**src/rtl/syscall_io_ctrl.sv**
```systemverilog
// SYSCALL input/output execution unit: stalls the core for switch input
// confirmed by a debounced button, and latches register values for the display.
module syscall_io_ctrl #(
   parameter int DATA_W          = 32,
   parameter int SW_W            = 16,
   parameter int DEBOUNCE_CYCLES = 50000
) (
   input  logic              clk,
   input  logic              rst_n,
   input  logic [5:0]        op,
   input  logic [DATA_W-1:0] rs_data,
   input  logic [SW_W-1:0]   sw,
   input  logic              btn_confirm,
   output logic              core_en,
   output logic [DATA_W-1:0] in_data,
   output logic              in_valid,
   output logic [DATA_W-1:0] disp_value,
   output logic              disp_valid,
   output logic              busy
);

   localparam logic [5:0] OP_INPUT  = 6'b110011;
   localparam logic [5:0] OP_OUTPUT = 6'b110111;
   localparam int         CNT_W     = $clog2(DEBOUNCE_CYCLES);
   localparam logic [CNT_W-1:0] CNT_MAX = CNT_W'(DEBOUNCE_CYCLES - 1);

   typedef enum logic [1:0] {
      IDLE,
      WAIT_PRESS,
      WAIT_RELEASE,
      COMMIT
   } state_e;

   state_e            state_q, state_d;
   logic [1:0]        btn_sync_q;
   logic [SW_W-1:0]   sw_sync1_q, sw_sync2_q;
   logic              btn_stable_q, btn_stable_d;
   logic [CNT_W-1:0]  cnt_q, cnt_d;
   logic [DATA_W-1:0] in_data_q, in_data_d;
   logic [DATA_W-1:0] disp_value_q, disp_value_d;
   logic              disp_valid_q, disp_valid_d;

   logic btn_s;
   logic btn_differ;
   logic btn_flip;
   logic btn_press;
   logic btn_release;

   always_ff @(posedge clk or negedge rst_n) begin
      if (!rst_n) begin
         btn_sync_q <= '0;
         sw_sync1_q <= '0;
         sw_sync2_q <= '0;
      end else begin
         btn_sync_q <= {btn_sync_q[0], btn_confirm};
         sw_sync1_q <= sw;
         sw_sync2_q <= sw_sync1_q;
      end
   end

   // Counter tracks consecutive cycles the synchronized button disagrees with
   // the accepted level; any agreeing cycle discards a partial bounce.
   always_comb begin
      btn_s        = btn_sync_q[1];
      btn_differ   = btn_s ^ btn_stable_q;
      btn_flip     = btn_differ && (cnt_q == CNT_MAX);
      btn_press    = btn_flip && btn_s;
      btn_release  = btn_flip && !btn_s;
      btn_stable_d = btn_stable_q;
      cnt_d        = '0;
      if (btn_flip) begin
         btn_stable_d = btn_s;
      end else if (btn_differ) begin
         cnt_d = cnt_q + CNT_W'(1);
      end
   end

   always_ff @(posedge clk or negedge rst_n) begin
      if (!rst_n) begin
         btn_stable_q <= 1'b0;
         cnt_q        <= '0;
      end else begin
         btn_stable_q <= btn_stable_d;
         cnt_q        <= cnt_d;
      end
   end

   always_comb begin
      state_d      = state_q;
      in_data_d    = in_data_q;
      disp_value_d = disp_value_q;
      disp_valid_d = disp_valid_q;
      case (state_q)
         IDLE: begin
            if (op == OP_INPUT) begin
               state_d = WAIT_PRESS;
            end else if (op == OP_OUTPUT) begin
               disp_value_d = rs_data;
               disp_valid_d = 1'b1;
            end
         end
         WAIT_PRESS: begin
            if (btn_press) begin
               in_data_d = DATA_W'(sw_sync2_q);
               state_d   = WAIT_RELEASE;
            end
         end
         WAIT_RELEASE: begin
            if (btn_release) begin
               state_d = COMMIT;
            end
         end
         COMMIT: begin
            state_d = IDLE;
         end
         default: begin
            state_d = IDLE;
         end
      endcase
   end

   always_ff @(posedge clk or negedge rst_n) begin
      if (!rst_n) begin
         state_q      <= IDLE;
         in_data_q    <= '0;
         disp_value_q <= '0;
         disp_valid_q <= 1'b0;
      end else begin
         state_q      <= state_d;
         in_data_q    <= in_data_d;
         disp_value_q <= disp_value_d;
         disp_valid_q <= disp_valid_d;
      end
   end

   // The stall must take effect in the same cycle INPUT is decoded so the PC holds.
   always_comb begin
      busy    = (state_q == WAIT_PRESS) || (state_q == WAIT_RELEASE);
      core_en = !(busy || ((state_q == IDLE) && (op == OP_INPUT)));
   end

   assign in_valid   = (state_q == COMMIT);
   assign in_data    = in_data_q;
   assign disp_value = disp_value_q;
   assign disp_valid = disp_valid_q;

endmodule

```
**config.mk**
```make
export PLATFORM = asap7
export DESIGN_NAME = syscall_io_ctrl
export DESIGN_NICKNAME = d
export VERILOG_FILES = /design/src/rtl/syscall_io_ctrl.sv
export SDC_FILE = /design/constraint.sdc
export NUM_CORES = 1
export LEC_CHECK = 0
export ABC_AREA = 1
export BUFFER_PORTS_ARGS = -buffer_cell BUFx3_ASAP7_75t_R
export CAP_MARGIN = 20
export CORE_UTILIZATION = 45
export CORNER = BC
export CTS_CLUSTER_DIAMETER = 15
export DETAILED_ROUTE_END_ITERATION = 12
export PLACE_DENSITY_LB_ADDON = 0.05
export SLEW_MARGIN = 40
export SYNTH_ARGS = -nofsm -noshare
export SYNTH_HDL_FRONTEND = slang
export SYNTH_SLANG_ARGS = --single-unit
```
**constraint.sdc**
```tcl
# times in ps, capacitances in fF
create_clock -name clk -period 200 [get_ports clk]
set_input_delay 10 -clock clk [delete_from_list [all_inputs] [get_ports clk]]
set_output_delay 10 -clock clk [all_outputs]
set_load 2 [all_outputs]
```
* Word-level counts from Yosys, hierarchy flattened
Cells that the tools add are included.
** Operators by class
- $add $sub $neg :: 1
- Eq/ne operators :: 9
- Multiplexer cells :: 6
- Bitwise operators :: 2
- Reduce and logical (&&, ||, !) cells :: 12
** Operators by type and width (number)
- $mux 16 :: 2
- $add 16x1->16 const B :: 1
- $eq 16x16->1 const B :: 1
- $eq 6x6->1 const B :: 2
- $pmux 2 s4 :: 1
- $mux 2 :: 3
- $ne 2x2->1 const B :: 3
- $reduce_and 3->1 :: 2
- $eq 2x2->1 const B :: 2
- $logic_and 1x1->1 :: 4
- $eq 2x1->1 const B :: 1
- $logic_not 1->1 :: 2
- $logic_not 2->1 :: 1
- $logic_or 1x1->1 :: 2
- $reduce_and 2->1 :: 1
- $not 1->1 :: 1
- $xor 1x1->1 :: 1
** Storage, ports and cells
- Register bits :: 102
- Bits of input ports :: 57
- Output and inout port bits :: 68

* Logic depth before layout (Yosys ltp)
Gate-level depths: netlist of run 1.
- Word-level depth :: 5
- Mapped depth :: 10
- Depth with buffers taken out :: 9

* Worst setup path after synthesis of run 1
OpenSTA, ideal clock, no wires.
- Path kind :: reg-to-reg
- From :: register btn_sync_q[1]
- To :: register in_data_q[11] (netlist: in_data[11])
- Library setup time :: 15.2 ps
- Arrival time :: 189.2 ps
- Data required time :: 184.8 ps
- Setup slack :: -4.4 ps
- Cell stages (with the launch flop) :: 11
- Buffers on the path :: 2
- Cell sequence :: DFFASRHQNx1 BUFx6f XOR2x2 INVx5 NOR3x2 NAND2x2 NOR2x2 NAND2x2 BUFx6f NAND2x2 OAI21x1
** On the way
- Longest elaborated chain between the ends :: 4
** RTL lines
- start: declaration :: RTL line 35 : logic [1:0] btn_sync_q;
- start signal: assignment :: RTL line 55 : btn_sync_q <= {btn_sync_q[0], btn_confirm};
- $xor 1x1->1 :: RTL line 65 : btn_differ = btn_s ^ btn_stable_q;
- $logic_and 1x1->1 :: RTL line 66 : btn_flip = btn_differ && (cnt_q == CNT_MAX);
- $logic_and 1x1->1 (*) :: RTL line 67 : btn_press = btn_flip && btn_s;
- $reduce_and 2->1 (no source line) (*)
- end signal: assignment :: RTL line 130 : in_data_q <= in_data_d;
- end: declaration :: RTL line 39 : logic [DATA_W-1:0] in_data_q, in_data_d;
Mark *: on every way between the ends. The rest lies on a longest branch, timed or not.
A chain may end at the register's enable or synchronous reset.

* Final worst setup path of run 1
- From :: register cnt_q[0]
- To :: register cnt_q[14]
** On the way
- Longest elaborated chain between the ends :: 3
- Elaborated cells on any way between the ends :: 5
** RTL lines
- start: declaration :: RTL line 38 : logic [CNT_W-1:0] cnt_q, cnt_d;
- start signal: assignment :: RTL line 84 : cnt_q <= cnt_d;
- $add 16x1->16 / $eq 16x16->1 (equally long branches) :: RTL line 74, 66
- $mux 16 / $logic_and 1x1->1 (equally long branches) :: RTL line 73, 66
- $mux 16 (*) :: RTL line 71 : if (btn_flip) begin
- named net cnt_d[14] :: RTL line 38
Mark *: on every way through the listed nets, which the timed path passes. The rest lies on a longest branch.

==> results of run 1 <==
[cell type report]
class	count	area share, %
clock buffers	13	1.54
clock inverters	3	0.518
inverters	88	3.97
multi-input cells	185	20.0
flip-flops and latches	102	39.2
well taps	86	2.54
tie cells	118	5.24
repair buffers	323	27.0
[layout by cell type (no fill, tap or decap)]
cell                      count
INVx5_ASAP7_75t_R             2
AOI21x1_ASAP7_75t_R           4
CKINVDCx5p33_ASAP7_75t_R      1
AND3x1_ASAP7_75t_R           12
NOR2x1_ASAP7_75t_R           14
BUFx6f_ASAP7_75t_R           14
XOR2x2_ASAP7_75t_R            2
TIEHIx1_ASAP7_75t_R         102
AND2x2_ASAP7_75t_R            7
INVx4_ASAP7_75t_R             1
NAND3x2_ASAP7_75t_R           1
DFFASRHQNx1_ASAP7_75t_R     102
BUFx4_ASAP7_75t_R             9
NAND3x1_ASAP7_75t_R           3
AND4x1_ASAP7_75t_R            1
AO31x2_ASAP7_75t_R            1
NAND2x2_ASAP7_75t_R          18
BUFx8_ASAP7_75t_R             3
NOR3x2_ASAP7_75t_R            1
AND3x4_ASAP7_75t_R            1
OR3x1_ASAP7_75t_R             2
AO21x1_ASAP7_75t_R            6
OAI21x1_ASAP7_75t_R          18
NOR2x2_ASAP7_75t_R            4
OA21x2_ASAP7_75t_R           33
BUFx3_ASAP7_75t_R           137
INVx1_ASAP7_75t_R            87
OR2x2_ASAP7_75t_R             4
NOR3x1_ASAP7_75t_R            1
TIELOx1_ASAP7_75t_R          16
NAND2x1_ASAP7_75t_R          52
BUFx2_ASAP7_75t_R           173
[flip-flops by register name, summed over array words and instances (netlist names)]
signal	cells
cnt_q	16
state_q	2
disp_valid	1
sw_sync2_q	16
sw_sync1_q	16
in_data	16
disp_value	32
btn_stable_q	1
btn_sync_q	2
[tightest hold or removal path: cells and delay by family]
kind	cells	cell delay, ps
buffers and inverters	5	58
[power groups by stage]
| stage | registers (mW) | clock network (mW) | logic (mW) |
|---|---|---|---|
| floorplan | 0.788 | 0 | 0.312 |
| global placement | 0.798 | 0 | 0.496 |
| detailed placement | 0.797 | 0 | 0.499 |
| CTS | 0.780 | 0.461 | 0.627 |
| global route | 0.786 | 0.480 | 0.694 |
| finish | 0.781 | 0.453 | 0.665 |
[metal layers]
layer	vias up	track usage, %	part of all wire, %
M7	-	0	0
M4	87	4.02	8.6
M3	229	17.4	54
M5	0	3.73	5.8
M1	1910	-	-
M6	0	0	0
M2	2528	15.3	32
[cell families after synthesis]
family	count (synthesis)	share of synthesized area, %
AOI/OAI and AO/OA	62	10.4
xor gates and xnor gates	2	0.499
buffers and inverters	116	9.79
DFF	102	60.1
other	2	0.136
and+or+nand+nor	121	19.1
[how the worst max path moves through the flow]
stage / startpoint / end
detailed placement: cnt_q[0] / in_data[5]
finish: cnt_q[0] / cnt_q[14]
global placement: cnt_q[0] / in_data[5]
CTS: cnt_q[0] / cnt_q[14]
global route: cnt_q[0] / cnt_q[14]
floorplan: btn_sync_q[1] / in_data[11]
[timing repair]
item / CTS / global route
gates resized for setup: 1 / 6
pin swaps: 5 / 12
hold buffers: 148 / 24
cloned: 1 / 0
hold endpoints to repair: 152 / 12
setup endpoints to repair: 17 / 23
setup buffers: 9 / 8
==> results.txt, run 1 <==
Ranked by total cell area, the synthesized netlist is headed by DFFASRHQNx1_ASAP7_75t_R, NAND2x1_ASAP7_75t_R, INVx1_ASAP7_75t_R, OA21x2_ASAP7_75t_R, NAND2x2_ASAP7_75t_R. The setup violation total in the final timing report came out at 0. The cell total after placement is 712.

The number of diodes added for antenna fixing is 0. Setup repair after global routing could not meet its margin everywhere. The placement row count came out at 43. In this run the power spent charging and discharging nets is 0.601 mW. The routability-driven placement congestion ratio is 0.551. The endpoint kind of the worst setup timing path is a flop. The number of nets still failing antenna checks after routing is 0.

For the worst-skew pair, the clock arrives at the later sink with an insertion delay of 49 ps. The routed design uses 110 um of M4 wire. The number of detailed-route iterations in the first pass came out at 4.

In this run, synthesis produced a sequential element count of 102. The peak ir drop on the vdd network is 7.09 mV. Across every metal layer, demand over resource in global routing totals 8.24%. The fraction of synthesis flops using an asynchronous set or reset pin is 100%. Traced cell by cell, the critical path runs through NOR2x1 -> NAND2x2 -> BUFx6f -> NOR2x2 -> NAND2x1 -> NOR2x1 -> NOR2x2 -> OA21x2 -> AND2x2. The routed design uses 689 um of M3 wire.

The width of the die is 14.0 um. The cell chosen for the clock root is BUFx4_ASAP7_75t_R. The overall via count from detail_route is 4754. Among cell families on the critical path, the largest total delay comes from simple AND/OR/NAND/NOR gates. The full die area is 195 um2. The area added between synthesis and finish is 53.2%.

The combined area of the multi-input logic cells is 19.7 um2. The critical hold path startpoint is sw[10]. The global-route wire length before repair came out at 2070 um. After floorplanning, the core was sized to cover 138 um2. The hold path depth is 5. In this run the worst path has a maximum fanout of 6. The relative contribution of combinational cells to total power came out at 35.0%. The initial core utilization came out at 46.6%. The startpoint type of the worst setup path is a flop. The worst-case clock buffer depth came out at 2.

Once layout is done, the placed cells without fillers occupy 98.5 um2. The area of the mapped netlist is 64.3 um2. Global routing finished with a remaining overflow of 0. For the final database, setup skew stands at 3.30 ps. At the end of the flow the core is filled with cells to 71.4%.

The flow ran to the end, and the final reports show no timing, DRC or antenna violations. The worst-case reg-to-reg path depth came out at 9. The endpoint required time on the critical path is 236 ps. The H-tree depth came out at 3. The most common cell in the synthesized netlist is DFFASRHQNx1_ASAP7_75t_R. The signal arrival time at the worst endpoint is 234 ps. The main flop type after synthesis is DFFASRHQNx1_ASAP7_75t_R. The actual slew at the worst max-slew pin came out at 121 ps. The critical path class is reg2reg. The number of maximum-capacitance violations came out at 0.

Once detailed placement completed, the half-perimeter wirelength came to 849 um. The number of failing hold endpoints at the final stage is 0. The number of warning messages in the yosys log is 1. In this run the count of I/O pins placed on the die edge is 125. The pin count of the biggest net entering global routing came out at 56. The proportion of total power due to net switching is 31.6%. The fill cell total of the finished layout came out at 688.

By count the netlist is led by DFFASRHQNx1_ASAP7_75t_R, INVx1_ASAP7_75t_R, NAND2x1_ASAP7_75t_R. The die extent in y is 14.0 um. The leakage power total came out at 55.4 nW. The via count of the first global-routing pass is 4697.

The top cell type by area accounts for 60.1% of the synthesized area. In this run the power density over the cells is 19300 nW/um2. Derived from the worst setup path, the maximum achievable clock frequency is 5.05 GHz. The proportion of power drawn by flip-flops and latches is 41.1%. Once layout is complete, the cells apart from fillers number 918.

Synthesis produced 405 cells. The CTS tree is done. The mean routed wirelength per cell came out at 1.39 um. The endpoint of the lowest-slack register-to-register path is cnt_q[14]. Measured against its own limit, the worst slew margin works out to 62.3%. The clock net in this run drives a total of 102 sinks. The placed cell area came out at 81.8 um2. The residual DRC count is 0. The clock power share is 23.9%. DFFASRHQNx1_ASAP7_75t_R takes more of the synthesized area than any other cell.

The least setup slack across all paths after layout came out at 1.95 ps. The shortest period the worst path allows came out at 198 ps. The clock transition at the register clock pins on the worst setup and hold paths after CTS is 22 ps. In the final layout, flip-flops and latches occupy 38.7 um2.

The slowest stage of the critical path belongs to the cell DFFASRHQNx1_ASAP7_75t_R. The number of buffers and inverters on the critical path is 1. The worst register-to-register path begins at cnt_q[0]. The starting DRC count in detailed routing is 70. The internal portion of the total power is 1.30 mW. The maximum cell stage delay along the critical path came out at 50 ps. The final max-slew violation count is 0.

The final wirelength came out at 1280 um. The mean instance size in the synthesized netlist is 0.159 um2. The setup TNS after final layout is 0 ps. The fraction of layout instances using a drive strength above 1 is 49.5%. Sequential cells were found to cover 60.1% of the synthesized design area. The total of buffers placed on input and output ports came out at 108. In this run, CTS created clock tree buffers numbering 9.

The count of nets after finishing is 884. The min-delay analysis places its worst path in the category in2reg. The design draws 1.90 mW. The number of different library cells used by synthesis comes to 27.

Hold timing on the final database bottoms out at a slack of 3.63 ps. For hold timing, the worst endpoint is sw_sync1_q[10]. The part of the cycle the worst path needs came out at 99.0%. The pre-CTS worst setup slack came out at -5.25 ps. The vias per cell is 5.18. The setup slack of the worst register-to-register path is 2 ps. The instance count on the critical path is 9. The wire length on M2 is 404 um.
Power figures use the tool's default switching activity.
==> run 2: changes to the inputs <==
- CORE_UTILIZATION: 45 -> 49
==> results.txt, run 2 (synthesis gave the netlist of run 1 again) <==
The actual slew at the worst max-slew pin came out at 110 ps (was 121 ps). The width of the die came out at 13.5 um (was 14.0 um). The part of the cycle the worst path needs is 99.9% (was 99.0%).

The placeable core area is 129 um2 (was 138 um2). The initial core utilization is 49.8% (was 46.6%). The critical path launch point was cnt_q[0] (unchanged). The area added between synthesis and finish is 54.0% (was 53.2%). The H-tree depth was 3 (unchanged).

The full die area came out at 181 um2 (was 195 um2). The maximum clock frequency came out at 5.00 GHz (was 5.05 GHz). The maximum fanout along the worst path is 6 (unchanged). The number of sinks on the clock net was 102 (unchanged). The core occupancy in the finished layout came out at 76.7% (was 71.4%). The endpoint required time on the critical path came out at 236 ps (about the same). The global routing M4 resource utilization is 3.08% (was 4.02%). The starting DRC count in detailed routing came out at 127 (was 70). The global-route layer with the greatest usage is M3 (unchanged).

The endpoint kind of the worst setup timing path was a flop (unchanged). The M2 track demand over resource is 17.5% (was 15.3%). Unrepaired setup endpoints after global routing: yes (unchanged).

The mean routed wirelength per cell is 1.43 um (was 1.39 um). The class of the tightest hold or removal check was in2reg (unchanged). The count of nets after finishing came to 888 (was 884).

Result of the run: finished clean (unchanged). Commonest cells after routing, fill and taps aside: BUFx2_ASAP7_75t_R, BUFx3_ASAP7_75t_R, DFFASRHQNx1_ASAP7_75t_R, TIEHIx1_ASAP7_75t_R, INVx1_ASAP7_75t_R (unchanged). The number of nets still failing antenna checks after routing was 0 (unchanged). The residual DRC count came out at 0 (unchanged). The fraction of layout instances using a drive strength above 1 is 50.1% (was 49.5%). The vias per cell came out at 5.23 (was 5.18).

The final wirelength is 1310 um (was 1280 um). The number of maximum-capacitance violations came to 0 (unchanged). The half-perimeter wire length of the detailed placement result came out at 848 um (was 849 um). The critical hold path startpoint is sw[0] (was sw[10]).

The overall via count from detail_route came to 4807 (was 4754). The clock transition at the register clock pins on the worst setup and hold paths after CTS is 22 ps (about the same). The number of buffers inserted during clock tree synthesis came out at 9 (unchanged). The leakage power total came to 56.9 nW (was 55.4 nW).

The total of buffers placed on input and output ports came out at 108 (unchanged). The number of flip-flops under the largest register name came out at 32 (unchanged). The startpoint type of the worst setup path is a flop (unchanged). The pre-CTS worst setup slack was -4.03 ps (was -5.25 ps).

The shortest period the worst path allows is 200 ps (was 198 ps). The placed cell area came out at 81.4 um2 (was 81.8 um2). The setup violation total in the final timing report is 0 (unchanged). The clock skew is 3.58 ps (was 3.30 ps). The die extent in y came out at 13.5 um (was 14.0 um).

The final non-filler cell area is 99.1 um2 (was 98.5 um2). The clock latency on the worst-skew pair was 50 ps (was 49 ps). The least setup slack across all paths after layout came to 0.149 ps (was 1.95 ps). The critical path class is reg2reg (unchanged). The most common cell after layout, fill and taps aside was BUFx2_ASAP7_75t_R (unchanged). The M3 capacity usage during global routing came out at 20.0% (was 17.4%). The global route total overflow came out at 0 (unchanged). The final standard cell count with taps included and fillers excluded came out at 920 (was 918). The cell total after placement is 708 (was 712).

The routability-driven placement congestion ratio is 0.550 (was 0.551). The startpoint of the worst-slack reg-to-reg timing path was cnt_q[0] (unchanged). The worst relative slew slack is 65.6% (was 62.3%). The peak ir drop on the vdd network came to 6.46 mV (was 7.09 mV). The final max-slew violation count came out at 0 (unchanged).

The setup TNS after final layout is 0 ps (unchanged). The global-route wire length before repair is 2130 um (was 2070 um). The number of detailed-route iterations in the first pass was 2 (was 4). The cell chosen for the clock root is BUFx4_ASAP7_75t_R (unchanged). The signal arrival time at the worst endpoint came out at 236 ps (was 234 ps). The number of diodes added for antenna fixing is 0 (unchanged). The number of failing hold endpoints at the final stage is 0 (unchanged). The power per unit of standard cell area was 19500 nW/um2 (was 19300 nW/um2). The total global routing track utilization came out at 9.26% (was 8.24%).

The CTS tree is done (unchanged). The via count of the first global-routing pass is 4836 (was 4697). The number of placed I/O pins is 125 (unchanged). The pin count of the biggest net entering global routing is 44 (was 56).

The worst-case clock buffer depth is 2 (unchanged). The placement row count came out at 42 (was 43).
[run 2: cell type report]
| class | instances | area (um2) |
|---|---|---|
| fill | 597 | 30.2 |
| tie | 118 | 5.16 |
| inverter | 88 | 3.94 |
| multi-input combinational | 185 | 19.9 |
| tap | 84 | 2.45 |
| clock inverter | 3 | 0.262 |
| timing repair buffer | 327 | 27.0 |
| clock buffer | 13 | 1.69 |
| sequential | 102 | 38.7 |
[run 2: worst paths after layout]
path                       slack (ps)        endpoint  cells past startpoint
max                               0.1       cnt_q[14]                      9
min                                 4   sw_sync1_q[0]                      5
max reg2reg                       0.1       cnt_q[14]                      9
min reg2reg                        30   btn_sync_q[1]                      1
max in group asynchronous         146  sw_sync2_q[12]                      5
min in group asynchronous          11      in_data[0]                      5
[run 2: per-stage QoR]
step                total power [mW]  hold WS (ps)
finish                          1.93          4.08
global route                    1.99          1.08
CTS                             1.91         -20.9
detailed placement              1.30          10.2
global placement                1.30          10.2
floorplan                       1.10         -6.90
[run 2: routing by layer]
metal	up-vias	wire, um
M7	-	0
M6	0	0
M5	0	83
M4	89	95
M3	241	717
M2	2561	418
M1	1916	-
[run 2: power breakdown]
group	internal, mW	switching [mW]	total, mW
clock	0.225	0.255	0.480
sequential	0.713	0.0629	0.776
combinational	0.391	0.281	0.672
[run 2: what timing repair did]
action | CTS | global route
hold buffers | 149 | 19
resized for setup | 7 | 11
pin swaps | 4 | 15
setup buffers | 12 | 14
endpoints found under the setup margin | 17 | 27
gates cloned | 1 | 1
hold endpoints to repair | 78 | 14
[run 2: critical path, cell delays in order, from the launching register on]
cell	delay [ps]
DFFASRHQNx1_ASAP7_75t_R	50
NOR2x1_ASAP7_75t_R	18
NAND2x2_ASAP7_75t_R	19
BUFx3_ASAP7_75t_R	17
NOR2x1_ASAP7_75t_R	9
NAND2x1_ASAP7_75t_R	10
NOR2x1_ASAP7_75t_R	15
NOR2x2_ASAP7_75t_R	15
OA21x2_ASAP7_75t_R	18
AND2x2_ASAP7_75t_R	14
==> run 3: changes to the inputs <==
- CORE_UTILIZATION: 49 -> 58
- clock period: 200 -> 250 ps (I/O delays scaled with it)
==> results.txt, run 3 (synthesis gave the netlist of run 1 again) <==
The startpoint type of the worst setup path is a flop (unchanged). The global route total overflow came out at 0 (unchanged). The number of failing hold endpoints at the final stage came out at 0 (unchanged).

The number of nets still failing antenna checks after routing was 0 (unchanged). The count of nets after finishing came out at 850 (was 888). The proportion of total power due to net switching came out at 35.1% (was 31.1%). The final max-slew violation count came out at 0 (unchanged). The most common cell after layout, fill and taps aside is BUFx2_ASAP7_75t_R (unchanged). The wire length on M2 is 403 um (was 418 um). The overall via count from detail_route is 4860 (was 4807). The critical path class is reg2reg (unchanged). The pre-CTS worst setup slack came out at 33.0 ps (was -4.03 ps). The final wirelength is 1440 um (was 1310 um).

The relative contribution of combinational cells to total power is 35.6% (was 34.8%). The proportion of power drawn by flip-flops and latches was 43.6% (was 40.2%). Unrepaired setup endpoints after global routing: no (was yes).

The class of the tightest hold or removal check is in2async (was in2reg). The global-route wire length before repair was 2190 um (was 2130 um). The setup violation total in the final timing report is 0 (unchanged). The startpoint of the worst-slack reg-to-reg timing path is cnt_q[0] (unchanged).

The worst-case clock buffer depth came out at 2 (unchanged). The routability-driven placement congestion ratio was 0.543 (was 0.550). The worst relative slew slack came out at 62.6% (was 65.6%). The peak ir drop on the vdd network came out at 6.56 mV (was 6.46 mV).

The count of buffers added by post-CTS timing repair for setup is 0 (was 12). The die extent in y is 12.5 um (was 13.5 um). The number of maximum-capacitance violations was 0 (unchanged). The signal arrival time at the worst endpoint is 266 ps (was 236 ps). The initial core utilization came to 59.9% (was 49.8%). The clock transition at the register clock pins on the worst setup and hold paths after CTS was 39 ps (was 22 ps). The number of placed I/O pins is 125 (unchanged).

The core occupancy in the finished layout is 87.4% (was 76.7%). The total power came out at 1.45 mW (was 1.93 mW). The number of buffers inserted during clock tree synthesis is 9 (unchanged). The power dissipated by switching net loads came out at 0.508 mW (was 0.599 mW). The total of buffers placed on input and output ports was 108 (unchanged). Result of the run: finished clean (unchanged). The clock skew came out at 6.11 ps (was 3.58 ps).

The worst-case reg-to-reg path depth came out at 9 (unchanged). The half-perimeter wire length of the detailed placement result came to 815 um (was 848 um). The part of the cycle the worst path needs came out at 91.3% (was 99.9%). The total internal power came out at 0.938 mW (was 1.33 mW). The setup TNS after final layout is 0 ps (unchanged). The full die area was 157 um2 (was 181 um2).

The vias per cell is 5.56 (was 5.23). The power per unit of standard cell area is 15400 nW/um2 (was 19500 nW/um2). The total M4 wirelength after detailed routing came out at 132 um (was 95 um).

The number of diodes added for antenna fixing came out at 0 (unchanged). The starting DRC count in detailed routing came out at 151 (was 127). The least setup slack across all paths after layout is 21.8 ps (was 0.149 ps). The mean routed wirelength per cell came out at 1.65 um (was 1.43 um).

The total global routing track utilization came to 11.0% (was 9.26%). The clock latency on the worst-skew pair was 53 ps (was 50 ps). The placeable core area was 107 um2 (was 129 um2). The number of detailed-route iterations in the first pass is 6 (was 2).

The fraction of layout instances using a drive strength above 1 came out at 46.9% (was 50.1%). Commonest cells after routing, fill and taps aside: BUFx2_ASAP7_75t_R, BUFx3_ASAP7_75t_R, DFFASRHQNx1_ASAP7_75t_R, TIEHIx1_ASAP7_75t_R, INVx1_ASAP7_75t_R (unchanged). The fill cell total of the finished layout came out at 372 (was 597).

The sum of M3 wire segment lengths after detailed routing came to 806 um (was 717 um). The width of the die is 12.5 um (was 13.5 um). The residual DRC count is 0 (unchanged). The maximum fanout along the worst path came out at 12 (was 6). The clock power share is 20.8% (was 24.9%). The via count of the first global-routing pass is 4825 (was 4836). The CTS tree is done (unchanged). The endpoint kind of the worst setup timing path is a flop (unchanged).

The leakage power total came out at 48.7 nW (was 56.9 nW). The number of sinks on the clock net came out at 102 (unchanged). The placement row count came out at 38 (was 42).

The maximum clock frequency was 4.38 GHz (was 5.00 GHz). The actual slew at the worst max-slew pin is 120 ps (was 110 ps). The pin count of the biggest net entering global routing was 44 (unchanged). The setup slack of the worst register-to-register path is 22 ps (was 0.1 ps).

The H-tree depth came out at 3 (unchanged). The endpoint of the lowest-slack register-to-register path was in_data[10] (was cnt_q[14]). The number of flip-flops under the largest register name is 32 (unchanged).

The shortest period the worst path allows came out at 228 ps (was 200 ps). The endpoint required time on the critical path is 288 ps (was 236 ps). The uppermost layer routed is M5 (unchanged). The cell chosen for the clock root is BUFx2_ASAP7_75t_R (was BUFx4_ASAP7_75t_R). The area added between synthesis and finish came out at 46.0% (was 54.0%).
[run 3: cell count changes in the layout (fill, tap and decap cells not counted), sizes merged]
cell	previous run	this run
INV	91	94
CKINVDC	0	1
BUF	340	298
[run 3: stage by stage]
| stage | instance area, um2 | cells | hold WS (ps) |
|---|---|---|---|
| 2_1_floorplan | 69.4 | 521 | -4.40 |
| 3_3_place_gp | 79.8 | 685 | 12.7 |
| 3_5_place_dp | 79.8 | 685 | 12.7 |
| 4_1_cts | 91.7 | 843 | -22.8 |
| 5_1_grt | 94.0 | 874 | -0.788 |
| 6_report | 94.0 | 874 | 1.18 |
[run 3: metal layers]
layer,vias up,global-route usage [%]
M1,1842,-
M2,2567,20.1
M3,353,25.5
M4,98,2.99
M5,0,5.25
M6,0,0
M7,-,0
[run 3: what timing repair did]
action	CTS	global route
resized for setup	0	0
hold buffers	142	31
endpoints found under the hold margin	83	15
endpoints found under the setup margin	0	0
[run 3: power by group through the flow]
stage	clock network, mW	registers (mW)	logic, mW
floorplan	0	0.630	0.250
global placement	0	0.640	0.388
detailed placement	0	0.640	0.393
CTS	0.299	0.626	0.490
global route	0.317	0.634	0.534
finish	0.301	0.631	0.515
[run 3: how the worst max path moves through the flow]
| stage | startpoint | slack [ps] | cells past startpoint | to |
|---|---|---|---|---|
| global placement | btn_stable_q | 36 | 9 | in_data[15] |
| floorplan | btn_sync_q[1] | 46 | 10 | in_data[11] |
| global route | cnt_q[0] | 13 | 9 | in_data[8] |
| CTS | btn_stable_q | 26 | 9 | in_data[8] |
| detailed placement | btn_stable_q | 33 | 9 | in_data[15] |
| finish | cnt_q[0] | 22 | 9 | in_data[10] |
[run 3: critical path, stage by stage, from the launching register on]
cell and delay (ps):
DFFASRHQNx1_ASAP7_75t_R 55, NOR2x1_ASAP7_75t_R 18, NAND2x2_ASAP7_75t_R 23, NOR3x2_ASAP7_75t_R 19
NAND2x2_ASAP7_75t_R 17, NOR2x2_ASAP7_75t_R 11, NAND2x2_ASAP7_75t_R 21, BUFx6f_ASAP7_75t_R 27
NAND2x2_ASAP7_75t_R 9, OAI21x1_ASAP7_75t_R 6
[run 3: area by class of cell]
type	instances	area (um2)	share of cell area (%)
Tap cell	76	2.22	2.36
Sequential cell	102	38.7	41.1
Timing Repair Buffer	289	23.1	24.5
Tie cell	118	5.16	5.49
Inverter	88	3.91	4.16
Multi-Input combinational cell	185	19.4	20.7
Clock inverter	7	0.889	0.946
Clock buffer	9	0.656	0.698
